File: config.mk
export PLATFORM = asap7
export DESIGN_NAME = vga_frame_packer
export DESIGN_NICKNAME = d
export VERILOG_FILES = /design/src/rtl/vga_frame_packer.sv
export SDC_FILE = /design/constraint.sdc
export NUM_CORES = 1
export LEC_CHECK = 0
export ABC_AREA = 1
export BUFFER_PORTS_ARGS = -buffer_cell BUFx2_ASAP7_75t_R
export CAP_MARGIN = 20
export CORE_ASPECT_RATIO = 0.8
export CORE_MARGIN = 0.75
export CORE_UTILIZATION = 45
export CORNER = TC
export DETAILED_ROUTE_END_ITERATION = 16
export PLACE_DENSITY_LB_ADDON = 0.1
export SYNTH_ARGS = -nofsm -noshare
export SYNTH_HDL_FRONTEND = slang
export SYNTH_SLANG_ARGS = --single-unit
export TNS_END_PERCENT = 10
File: constraint.sdc
# times in ps, capacitances in fF
create_clock -name clk_cpu -period 710 [get_ports clk_cpu]
set_input_delay 106.5 -clock clk_cpu [delete_from_list [all_inputs] [get_ports clk_cpu]]
set_output_delay 106.5 -clock clk_cpu [all_outputs]
set_load 5 [all_outputs]
File: src/rtl/vga_frame_packer.sv
// Game-object register file and packet multiplexer feeding the VGA controller's data_in word.
// Define VGA_PACKER_SHADOW_EN to buffer CPU writes and commit them atomically on each frame tick.
module vga_frame_packer #(
  parameter int ROAD_ROWS   = 240,
  parameter int FRAME_CNT_W = 16
) (
  input  logic                   clk_cpu,
  input  logic                   sys_rst_n,
  input  logic                   wr_en,
  input  logic [1:0]             wr_addr,
  input  logic [31:0]            wr_data,
  input  logic                   vsync_in,
  output logic [31:0]            vga_data,
  output logic [FRAME_CNT_W-1:0] frame_cnt
);

  typedef enum logic [1:0] {S_USER, S_ENEMY, S_ROAD} slot_t;

  typedef struct packed {
    logic [10:0] ux;
    logic [10:0] uy;
    logic [10:0] ex;
    logic [10:0] ey;
    logic [1:0]  gs;
    logic [3:0]  step;
  } regs_t;

  localparam logic [1:0]  GS_READY  = 2'b00;
  localparam logic [1:0]  GS_DURING = 2'b01;
  localparam logic [11:0] ROWS_L    = 12'(ROAD_ROWS);

  slot_t       slot;
  regs_t       act_r;
  regs_t       in_r;
  regs_t       nxt_r;
  logic [10:0] road_margin;
  logic [11:0] margin_sum;
  logic [11:0] margin_wrap;
  logic        vs_meta;
  logic        vs_sync;
  logic        vs_prev;
  logic        frame_tick;
  logic        unused_wr_bits;

  assign unused_wr_bits = ^{wr_data[31:27], wr_data[15:11]};

  // vsync_in is from the pixel clock domain; two flops resynchronise, the third detects the fall.
  always_ff @(posedge clk_cpu or negedge sys_rst_n) begin
    if (!sys_rst_n) begin
      vs_meta <= 1'b0;
      vs_sync <= 1'b0;
      vs_prev <= 1'b0;
    end else begin
      vs_meta <= vsync_in;
      vs_sync <= vs_meta;
      vs_prev <= vs_sync;
    end
  end

  assign frame_tick = vs_prev & ~vs_sync;

`ifdef VGA_PACKER_SHADOW_EN
  regs_t pend_r;

  always_ff @(posedge clk_cpu or negedge sys_rst_n) begin
    if (!sys_rst_n) pend_r <= '0;
    else            pend_r <= in_r;
  end
`endif

  // in_r merges this cycle's write into the set it targets; nxt_r is what becomes active at the edge.
  always_comb begin
`ifdef VGA_PACKER_SHADOW_EN
    in_r = pend_r;
`else
    in_r = act_r;
`endif
    if (wr_en) begin
      case (wr_addr)
        2'd0: begin
          in_r.uy = wr_data[26:16];
          in_r.ux = wr_data[10:0];
        end
        2'd1: begin
          in_r.ey = wr_data[26:16];
          in_r.ex = wr_data[10:0];
        end
        2'd2: begin
          in_r.gs   = wr_data[1:0];
          in_r.step = wr_data[7:4];
        end
        default: ;
      endcase
    end
`ifdef VGA_PACKER_SHADOW_EN
    nxt_r = frame_tick ? in_r : act_r;
`else
    nxt_r = in_r;
`endif
  end

  assign margin_sum  = {1'b0, road_margin} + {8'b0, nxt_r.step};
  assign margin_wrap = margin_sum - ROWS_L;

  // Scroll decisions use nxt_r so a same-cycle control write (or commit) steers this tick.
  always_ff @(posedge clk_cpu or negedge sys_rst_n) begin
    if (!sys_rst_n) begin
      act_r       <= '0;
      road_margin <= '0;
      frame_cnt   <= '0;
    end else begin
      act_r <= nxt_r;
      if (frame_tick) frame_cnt <= frame_cnt + {{(FRAME_CNT_W-1){1'b0}}, 1'b1};
      if (nxt_r.gs == GS_READY) begin
        road_margin <= '0;
      end else if (frame_tick && nxt_r.gs == GS_DURING) begin
        road_margin <= (margin_sum >= ROWS_L) ? margin_wrap[10:0] : margin_sum[10:0];
      end
    end
  end

  always_ff @(posedge clk_cpu or negedge sys_rst_n) begin
    if (!sys_rst_n) begin
      slot     <= S_USER;
      vga_data <= '0;
    end else begin
      case (slot)
        S_USER: begin
          vga_data <= {2'b01, act_r.gs, act_r.uy, act_r.ux, 6'b0};
          slot     <= S_ENEMY;
        end
        S_ENEMY: begin
          vga_data <= {2'b10, act_r.gs, act_r.ey, act_r.ex, 6'b0};
          slot     <= S_ROAD;
        end
        S_ROAD: begin
          vga_data <= {2'b11, act_r.gs, road_margin, 11'b0, 6'b0};
          slot     <= S_USER;
        end
        default: begin
          vga_data <= '0;
          slot     <= S_USER;
        end
      endcase
    end
  end

endmodule
==> results of run 1 <==
==> cell families after synthesis <==
| group | Yosys count |
|---|---|
| compound gates | 118 |
| xor+xnor | 23 |
| fa+ha+maj | 1 |
| buf+inv | 147 |
| flops | 108 |
| other cells | 2 |
| simple gates | 134 |
==> cells in the mapped netlist <==
library cell / number / area (um2)
BUFx2: 24 / 1.75
AOI21x1: 9 / 1.05
TIEHIx1: 1 / 0.0437
INVx2: 5 / 0.292
AO21x1: 55 / 4.81
DFFASRHQNx1: 108 / 40.9
TIELOx1: 1 / 0.0437
NOR2x2: 5 / 0.729
NAND3x1: 3 / 0.481
INVx3: 1 / 0.0729
AO221x1: 11 / 1.60
AOI211x1: 1 / 0.175
INVx4: 1 / 0.0875
BUFx4f: 1 / 0.117
AO22x1: 13 / 1.71
NOR3x1: 5 / 0.802
OAI22x1: 1 / 0.146
OR3x1: 4 / 0.350
AO32x1: 1 / 0.117
AND3x1: 13 / 1.14
OR4x1: 1 / 0.102
XOR2x2: 22 / 3.53
AND4x1: 2 / 0.204
XOR2x1: 1 / 0.175
AND2x2: 5 / 0.437
OAI21x1: 19 / 2.22
FAx1: 1 / 0.204
NAND2x2: 8 / 1.17
OA211x2: 1 / 0.117
NOR2x1: 69 / 6.04
INVx1: 115 / 5.03
NAND2x1: 19 / 1.66
OA21x2: 7 / 0.714
==> report_power, final <==
group | internal [mW] | total [mW] | switching [mW]
Sequential | 0.176 | 0.196 | 0.0197
Combinational | 0.0569 | 0.139 | 0.0826
Clock | 0.0444 | 0.106 | 0.0619
==> flip-flops by register name, indices dropped and copies added (netlist names) <==
register,count
act_r,50
vga_data,26
frame_cnt,16
road_margin,11
slot,2
vs_meta,1
vs_prev,1
vs_sync,1
==> area by class of cell <==
class / count / area (um2) / share of cell area
Clock inverter: 4 / 0.437 / 0.00481
Tap cell: 86 / 2.51 / 0.0276
Tie cell: 114 / 4.99 / 0.0549
Sequential cell: 108 / 40.9 / 0.451
Clock buffer: 12 / 1.53 / 0.0168
Timing Repair Buffer: 72 / 5.31 / 0.0584
Inverter: 122 / 5.48 / 0.0603
Multi-Input combinational cell: 276 / 29.7 / 0.327
==> routing by layer <==
layer  part of all wire  track usage  wire length [um]
M7                    0            0                 0
M6                    0            0                 0
M5                0.038       0.0258                50
M4                0.081       0.0274               106
M3                 0.47        0.147               615
M2                 0.41        0.180               533
==> metrics by stage <==
step                      cell area (um2)  hold WS, ps  setup WS (ps)   util  power, mW
after floorplan                      82.9         46.6            240      -      0.313
after global placement               88.9         47.2            189  0.521      0.340
after detailed placement             88.9         47.9            187  0.521      0.341
after CTS                            90.9         31.6            264  0.533      0.446
after global routing                 90.9         29.0            246  0.533      0.459
final                                90.9         34.3            263  0.533      0.442
==> worst max-delay path by stage <==
stage,from,endpoint,slack (ps),cells after the start
after floorplan,wr_addr[0],road_margin[4],240,16
after global placement,wr_en,road_margin[8],189,17
after detailed placement,wr_en,road_margin[8],187,17
after CTS,wr_en,road_margin[8],264,17
after global routing,wr_en,road_margin[6],246,18
final,wr_en,road_margin[8],263,17
==> placed cells by master (no fill, tap or decap), types with 2 or more instances in the layout <==
master,instances
AND4x1,2
AO22x1,13
AOI21x1,9
AO221x1,11
NOR3x1,5
OR3x1,4
BUFx10,3
NAND2x1,19
AO21x1,55
NOR2x2,5
INVx1,115
OA21x2,7
TIELOx1,6
BUFx2,68
TIEHIx1,108
AND3x1,13
NAND3x1,3
DFFASRHQNx1,108
AND2x2,5
NAND2x2,8
OAI21x1,19
XOR2x2,22
NOR2x1,69
INVx4,3
BUFx3,4
INVx2,5
BUFx4,9
==> impl_results.md, run 1 <==
- PD cells: 4860 nW/um2
- Vias per cell: between 6 and 7
- Simple-Gate Fraction of Synth Area: 0.168
- Setup CP Type: in -> reg
- Root Buffer: BUFx4
- Hold WC Path Type: in -> reg
- Synth Instances: 533
- Number of setup violations in the final report: 0
- Antenna Cells: 0
- Endpoint type of the worst setup path: flip-flop
- Final Hold Viols: 0
- DRT iter0 DRCs: 140
- Cell depth of the worst flop-to-flop path: 15
- Syn Area/Cell: 0.146 um2
- Synthesized area: between 70 and 80 um2
- R2R Path Start: act_r[0]
- H-tree depth: 3
- Worst Hold Path Cells: 1
- Ports: between 80 and 90
- YS warnings: 1
- Outcome: complete, no violations
- Cts hold-fix bufs: 0
- Global-route wire length before repair: around 2200 um
- Clock net sink count: around 110
- Drt pass-1 iters: 3
- Vias: 4800
- # nets final: 742
- R2r endpoint: road_margin[6]
- Total global-route track usage: 0.0770
- IO Port Bufs: ~70
- Post-synthesis sequential element count: 108
- P&R area growth vs syn: 16.4%
- RSZ-0062 raised after global routing: no
- Fraction of the mapped netlist area in adder cells: 0.00262
- Rel. slew slack: 0.198
- Crit-path leading delay family: simple AND/OR/NAND/NOR gates
- Final Cycle Share: 0.629
- Netlist cell types: 33
- # fillers: ~920
- Vias in the first global route: 4628
- Largest net degree at the start of global routing: 74
- HPWL after DPL: roughly 930 um
- ANT nets after route: 0
- Post_cts resized: 0
- Worst vdd ir: 2020 uV
- Critical path launch point type: primary input
- Worst Hold Path EP: vs_meta
- Num CTS Buffers: 9
- Final wirelength: 1310 um
- CP max-delay cell: AOI21x1
- Crit-path max FO: 6
- Leakage: 54.8 nW
- Worst path max stage delay: 30 ps
- Die span in y: 13.3 um
- Reg clk slew, reported paths: approximately 31 ps
- Final std cells w/o fill: 794
- Die width: ~16 um
- Largest family of logic cells by synthesized area: simple AND/OR/NAND/NOR gates
- Compound-gate portion of the synthesized area: 0.162
- Wire length per cell: ~1.6 um
- R2r setup slk: 311 ps
- Fmax: 2240 MHz
- Clk buf depth: 2
- CP Cell Sequence: BUFx2 -> NAND2x2 -> NOR2x2 -> INVx1 -> OA21x2 -> NOR2x1 -> FAx1 -> INVx1 -> NAND3x1 -> AOI21x1 -> NAND2x2 -> NOR2x2 -> NOR2x2 -> NAND2x2 -> NAND2x2 -> NAND2x1 -> OAI21x1
- Total gr overflow: 0
- Arrival @ worst endpoint: 495 ps
- Post-synthesis xor/xnor area fraction: 0.0475
- CTS tree: built
- Share of layout cells above drive strength 1: 0.202
- Final Wtd Congestion: 0.558
- TNS Setup: 0 ps
- CP dominant cell by count: NAND2x2
- Num rows: 43
- Post-CTS setup buffer count: 0
- Die area: 215 um2
- Period minus WS final: 447 ps
- Max Cap Viol: 0
- Slew Viols, Final: 0
- Worst-Skew Late Latency: 68 ps
- Initial Utilization: 0.458
- DRC violations left: 0
- Core area: 171 um2
- Crit path required time: 758 ps
- Worst Max-Slew Pin Slew: ~260 ps
- WP buf/inv: 3
- Seq/Total Area, Yosys: 0.525
- Worst clock skew: 4.74 ps
- Placed insts: 778
- Min-delay src: vsync_in
Note: power is estimated with default switching activity, not from simulation.
==> run 2: changes to the inputs <==
==> constraint.sdc (replaced) <==
# times in ps, capacitances in fF
create_clock -name clk_cpu -period 460 [get_ports clk_cpu]
set_input_delay 69 -clock clk_cpu [delete_from_list [all_inputs] [get_ports clk_cpu]]
set_output_delay 69 -clock clk_cpu [all_outputs]
set_load 5 [all_outputs]
==> run 2 against run 1 <==
Against the previous run:
- final cell count is 1.9% higher
- global-route usage is 0.40 points higher
- non-clock buffer count is 15 higher
- total power is 51% higher
- hold slack worse by 22 ps
- critical path depth is 1 lower
- core utilization is 0.70 points higher
- register-to-register slack worse by 250 ps
- first-iteration DRC count is 4.3% higher
- wire length is 4.2% higher
- largest cell class unchanged
- largest power group unchanged
==> impl_results.md, run 2 (synthesized netlist as in run 1, its figures left out) <==
- Outcome: complete, no violations (unchanged)
- Drt pass-1 iters: 3 (unchanged)
- M3 Usage GRT: 0.153 (was 0.147)
- Share of layout cells above drive strength 1: 0.219 (was 0.202)
- Area of the multi-input gates: 29.7 um2 (unchanged)
- Vias per cell: 6.02 (was 6.05)
- Cts hold-fix bufs: 1 (was 0)
- Sequential power share: 0.453 (was 0.444)
- Area after DPL: 90.2 um2 (was 88.9 um2)
- R2R Path Start: vs_sync (was act_r[0])
- Num CTS Buffers: 9 (unchanged)
- Commonest cells after routing, fill and taps aside: INVx1, DFFASRHQNx1, TIEHIx1 (unchanged)
- RSZ-0062 raised after global routing: no (unchanged)
- PD cells: 7260 nW/um2 (was 4860 nW/um2)
- P&R area growth vs syn: 18.0% (was 16.4%)
- Num rows: 43 (unchanged)
- Arrival @ worst endpoint: 455 ps (was 495 ps)
- Clock power frac: 0.218 (was 0.240)
- Clk buf depth: 2 (unchanged)
- Antenna Cells: 0 (unchanged)
- Total global-route track usage: 0.0810 (was 0.0770)
- Vias: 4874 (was 4800)
- Worst Hold Path Cells: 2 (was 1)
- Initial Utilization: 0.458 (unchanged)
- Sw Share: 0.386 (was 0.371)
- Die span in y: 13.3 um (unchanged)
- Worst Max-Slew Pin Slew: 200 ps (was 257 ps)
- Commonest non-fill, non-tap cell in the layout: INVx1 (unchanged)
- Global-route wire length before repair: 2260 um (was 2150 um)
- DRT iter0 DRCs: 146 (was 140)
- Non-Filler Cell Area, Final: 92.1 um2 (was 90.9 um2)
- Final std cells w/o fill: 809 (was 794)
- Worst-Skew Late Latency: 69 ps (was 68 ps)
- R2r endpoint: frame_cnt[13] (was road_margin[6])
- R2r setup slk: 59 ps (was 311 ps)
- Largest net degree at the start of global routing: 62 (was 74)
- Wire length per cell: 1.68 um (was 1.64 um)
- Max reg flops: 50 (unchanged)
- Final wirelength: 1360 um (was 1310 um)
- Total gr overflow: 0 (unchanged)
- Cell depth of the worst flop-to-flop path: 16 (was 15)
- Period minus WS final: 401 ps
- Internal: 410 uW (was 278 uW)
- Worst Hold Path EP: vs_meta (unchanged)
- Rel. slew slack: 0.375 (was 0.198)
- Setup CP Type: reg -> reg (was in -> reg)
- Worst vdd ir: 3100 uV (was 2020 uV)
- Min Hold Slack: 12.1 ps (was 34.3 ps)
- ANT nets after route: 0 (unchanged)
- Ports: 86 (unchanged)
- DRC violations left: 0 (unchanged)
- Gate power share: 0.329 (was 0.316)
- Biggest register: act_r (unchanged)
- CTS tree: built (unchanged)
- Fmax: 2500 MHz
- Register area: 40.9 um2 (unchanged)
- Crit path required time: 514 ps (was 758 ps)
- IO Port Bufs: 69 (unchanged)
- Vias in the first global route: 4674 (was 4628)
- Post-CTS setup buffer count: 0 (unchanged)
- Min-delay src: vsync_in (unchanged)
- Die area: 215 um2 (unchanged)
- Leakage: 56.4 nW (was 54.8 nW)
- Final Hold Viols: 0 (unchanged)
- Worst clock skew: 4.90 ps (was 4.74 ps)
- M4 Use GR: 0.0296 (was 0.0274)
- Dpl ws: -1.46 ps (was 187 ps)
- Pwr Total: 668 uW (was 442 uW)
- Clock net sink count: 108 (unchanged)
- # nets final: 757 (was 742)
- Number of setup violations in the final report: 0 (unchanged)
- Critical path launch point type: flip-flop (was primary input)
- GR peak layer: M2 (unchanged)
- # fillers: 940 (was 924)
- Largest regs: act_r x50, vga_data x26, frame_cnt x16 (unchanged)
- M2 global-route usage: 0.196 (was 0.180)
- Endpoint type of the worst setup path: flip-flop (unchanged)
- Fin util: 0.540 (was 0.533)
- Slew Viols, Final: 0 (unchanged)
- Max Cap Viol: 0 (unchanged)
- Final Cycle Share: 0.871
- Crit-path max FO: 5 (was 6)
- TNS Setup: 0 ps (unchanged)
- Setup ws final: 59.3 ps (was 263 ps)
- Post_cts resized: 0 (unchanged)
- H-tree depth: 3 (unchanged)
- Reg clk slew, reported paths: 33 ps (was 31 ps)
- Die width: 16.2 um (unchanged)
- Switching pwr: 258 uW (was 164 uW)
- HPWL after DPL: 972 um (was 926 um)
- Root Buffer: BUFx4 (unchanged)
- Hold WC Path Type: in -> reg (unchanged)
- Placed insts: 792 (was 778)
- Final Wtd Congestion: 0.553 (was 0.558)
- Core area: 171 um2 (unchanged)
[run 2: changes by cell type in the layout (fill, tap and decap cells not counted), sizes merged]
cell / change
CKINVDC: +1
BUF: +14
[run 2: worst max-delay path by stage]
stage,from,endpoint,depth (start not counted),slack (ps)
3_5_place_dp,wr_en,road_margin[6],16,-1
3_3_place_gp,wr_en,road_margin[8],17,8
2_1_floorplan,wr_addr[0],road_margin[4],16,27
6_report,vs_sync,frame_cnt[13],16,59
5_1_grt,vs_sync,frame_cnt[13],16,36
4_1_cts,vs_sync,frame_cnt[13],16,57
[run 2: area by class of cell]
class                   instances  share of cell area
flip-flops and latches        108               0.445
multi-input cells             276               0.322
repair buffers                 87              0.0724
inverters                     122              0.0596
tie cells                     114              0.0542
well taps                      86              0.0272
clock buffers                  11              0.0116
clock inverters                 5             0.00808
[run 2: power by group through the flow]
stage	clock [mW]	combinational [mW]	sequential, mW
3_5_place_dp	0	0.221	0.310
3_3_place_gp	0	0.218	0.309
6_report	0.146	0.220	0.303
2_1_floorplan	0	0.176	0.306
4_1_cts	0.149	0.221	0.303
5_1_grt	0.157	0.232	0.305
[run 2: per-layer routing]
metal	part of all wire	wire length, um	vias up
M1	-	-	1894
M2	0.41	554	2704
M3	0.48	649	223
M4	0.086	117	53
M5	0.030	41	0
M6	0	0	0
M7	0	0	-
[run 2: worst max-delay path: stages (launching register included)]
cell and delay, ps:
DFFASRHQNx1 73, INVx4 15, NOR2x2 18, NAND2x2 18, NOR2x1 16, NAND2x1 22
NOR2x1 19, NAND2x1 21, NOR2x1 18, NAND2x1 21, NOR2x1 19, NAND2x1 22
NOR2x1 18, NAND2x1 21, NOR2x1 19, NAND2x1 20, XOR2x1 23
==> run 3: changes to the inputs <==
--- a/config.mk
+++ b/config.mk
@@ -13,7 +13,7 @@
 export CORE_UTILIZATION = 45
 export CORNER = TC
 export DETAILED_ROUTE_END_ITERATION = 16
-export PLACE_DENSITY_LB_ADDON = 0.1
+export PLACE_DENSITY = 0.68
 export SYNTH_ARGS = -nofsm -noshare
 export SYNTH_HDL_FRONTEND = slang
 export SYNTH_SLANG_ARGS = --single-unit
==> run 3 against run 2 <==
Against the previous run:
- final cell count fell by 0.37%
- cell area barely moved
- maximum frequency fell by 0.22%
- count of clock-buffer cells in the layout did not move
- global-route usage fell by 0.47 points
- sequential cell count did not move
- non-clock buffer count fell by 3
- sequential power barely moved
- wire length fell by 4.5%
- critical endpoint unchanged
- largest cell class unchanged
==> impl_results.md, run 3 (synthesized netlist as in run 1, its figures left out) <==
- Arrival @ worst endpoint: 452 ps (was 455 ps)
- Dpl ws: 3.42 ps (was -1.46 ps)
- Setup ws final: 58.4 ps (was 59.3 ps)
- Worst-Skew Late Latency: 68 ps (was 69 ps)
- Largest net degree at the start of global routing: 60 (was 62)
- Fin util: 0.540 (about the same)
- # fillers: 921 (was 940)
- Slew Viols, Final: 0 (unchanged)
- Post-CTS setup buffer count: 0 (unchanged)
- Setup CP Type: reg -> reg (unchanged)
- RSZ-0062 raised after global routing: no (unchanged)
- Vias in the first global route: 4728 (was 4674)
- CTS tree: built (unchanged)
- Worst Max-Slew Pin Slew: 206 ps (was 200 ps)
- Global-route wire length before repair: 2150 um (was 2260 um)
- Largest regs: act_r x50, vga_data x26, frame_cnt x16 (unchanged)
- Rel. slew slack: 0.357 (was 0.375)
- Core area: 171 um2 (unchanged)
- Fmax: 2490 MHz (was 2500 MHz)
- Max Cap Viol: 0 (unchanged)
- Endpoint type of the worst setup path: flip-flop (unchanged)
- R2R Path Start: vs_sync (unchanged)
- Root Buffer: BUFx4 (unchanged)
- Share of layout cells above drive strength 1: 0.215 (was 0.219)
- Commonest non-fill, non-tap cell in the layout: INVx1 (unchanged)
- Worst clock skew: 5.90 ps (was 4.90 ps)
- Hold WC Path Type: in -> reg (unchanged)
- Vias: 4920 (was 4874)
- Min-delay src: vsync_in (unchanged)
- TNS Setup: 0 ps (unchanged)
- Vias per cell: 6.10 (was 6.02)
- Outcome: complete, no violations (unchanged)
- Die width: 16.2 um (unchanged)
- Post_cts resized: 0 (unchanged)
- Number of setup violations in the final report: 0 (unchanged)
- HPWL after DPL: 961 um (was 972 um)
- Num rows: 43 (unchanged)
- Wire length per cell: 1.61 um (was 1.68 um)
- Max reg flops: 50 (unchanged)
- # nets final: 754 (was 757)
- Commonest cells after routing, fill and taps aside: INVx1, DFFASRHQNx1, TIEHIx1 (unchanged)
- Clock net sink count: 108 (unchanged)
- Die span in y: 13.3 um (unchanged)
- H-tree depth: 3 (unchanged)
- Die area: 215 um2 (unchanged)
- Crit path required time: 511 ps (was 514 ps)
- Routed length on M2: 505 um (was 554 um)
- Highest metal used: M5 (unchanged)
- Critical path launch point type: flip-flop (unchanged)
- M3 wire len: 644 um (was 649 um)
- CP Launch Point: vs_sync (unchanged)
- Total global-route track usage: 0.0763 (was 0.0810)
- Num CTS Buffers: 9 (unchanged)
- ANT nets after route: 0 (unchanged)
- Crit-path max FO: 5 (unchanged)
- Final Wtd Congestion: 0.552 (was 0.553)
- P&R area growth vs syn: 18.0% (about the same)
- Reg clk slew, reported paths: 28 ps (was 33 ps)
- IO Port Bufs: 69 (unchanged)
- Antenna Cells: 0 (unchanged)
- Clk buf depth: 2 (unchanged)
- Total gr overflow: 0 (unchanged)
- Pwr Total: 675 uW (was 668 uW)
- Final Hold Viols: 0 (unchanged)
- Worst vdd ir: 3360 uV (was 3100 uV)
- Final Cycle Share: 0.873 (was 0.871)
- Ports: 86 (unchanged)
- PD cells: 7330 nW/um2 (was 7260 nW/um2)
- DRC violations left: 0 (unchanged)
- Biggest register: act_r (unchanged)
- M4 wire length: 114 um (was 117 um)
- Final wirelength: 1300 um (was 1360 um)
- Initial Utilization: 0.458 (unchanged)
- Period minus WS final: 402 ps (was 401 ps)
- Drt pass-1 iters: 3 (unchanged)
- DRT iter0 DRCs: 74 (was 146)
- Leakage: 56.4 nW (about the same)
==> run 3: cell count changes in the layout (fill, tap and decap cells not counted) <==
cell | before | now
BUFx3 | 17 | 13
BUFx8 | 0 | 2
INVx3 | 2 | 3
BUFx2 | 71 | 69
INVx5 | 2 | 1
BUFx10 | 0 | 1
==> run 3: worst paths after layout <==
path / to / cells after the start / slack (ps)
worst max register to register: frame_cnt[13] / 16 / 58
min in group asynchronous: road_margin[7] / 1 / 29
worst min register to register: vs_sync / 1 / 46
worst min-delay path: vs_meta / 2 / 17
worst max-delay path: frame_cnt[13] / 16 / 58
max in group asynchronous: act_r[12] / 2 / 291
==> run 3: final cells by class <==
type / instances / area [um2] / share of cell area
flip-flops and latches: 108 / 40.9 / 0.445
multi-input cells: 276 / 29.7 / 0.322
repair buffers: 84 / 6.52 / 0.0708
inverters: 122 / 5.48 / 0.0595
tie cells: 114 / 4.99 / 0.0541
well taps: 86 / 2.51 / 0.0272
clock buffers: 11 / 1.27 / 0.0138
clock inverters: 5 / 0.714 / 0.00776
==> run 3: worst max-delay path, cell delays in order (launching register included) <==
cell and delay (ps):
DFFASRHQNx1 71, INVx4 15, NOR2x2 18, NAND2x2 18, NOR2x1 17, NAND2x1 22
NOR2x1 20, NAND2x1 22, NOR2x1 19, NAND2x1 22, NOR2x1 19, NAND2x1 21
NOR2x1 18, NAND2x1 21, NOR2x1 18, NAND2x1 20, XOR2x1 23
==> run 3: metrics by stage <==
| stage | cells | hold slack [ps] | area (um2) |
|---|---|---|---|
| 6_report | 806 | 17.0 | 92.1 |
| 3_3_place_gp | 789 | 46.8 | 90.0 |
| 5_1_grt | 806 | 11.4 | 92.1 |
| 4_1_cts | 806 | 13.8 | 92.1 |
| 2_1_floorplan | 645 | 46.6 | 82.9 |
| 3_5_place_dp | 789 | 47.8 | 90.0 |
==> run 3: what timing repair did <==
item                                    4_1_cts  5_1_grt
endpoints found under the hold margin         1        0
hold buffers                                  1        0
endpoints found under the setup margin        0        0
==> run 3: per-layer routing <==
metal / up-vias / track usage
M1: 1888 / -
M2: 2746 / 0.171
M3: 238 / 0.156
M4: 48 / 0.0274
M5: 0 / 0.0193
M6: 0 / 0
M7: - / 0
==> run 3: power breakdown <==
| part | switching [mW] | total (mW) | internal, mW | leakage [nW] |
|---|---|---|---|---|
| Clock | 0.0950 | 0.152 | 0.0569 | 2.18 |
| Combinational | 0.129 | 0.220 | 0.0908 | 36.2 |
| Sequential | 0.0305 | 0.303 | 0.272 | 18.0 |
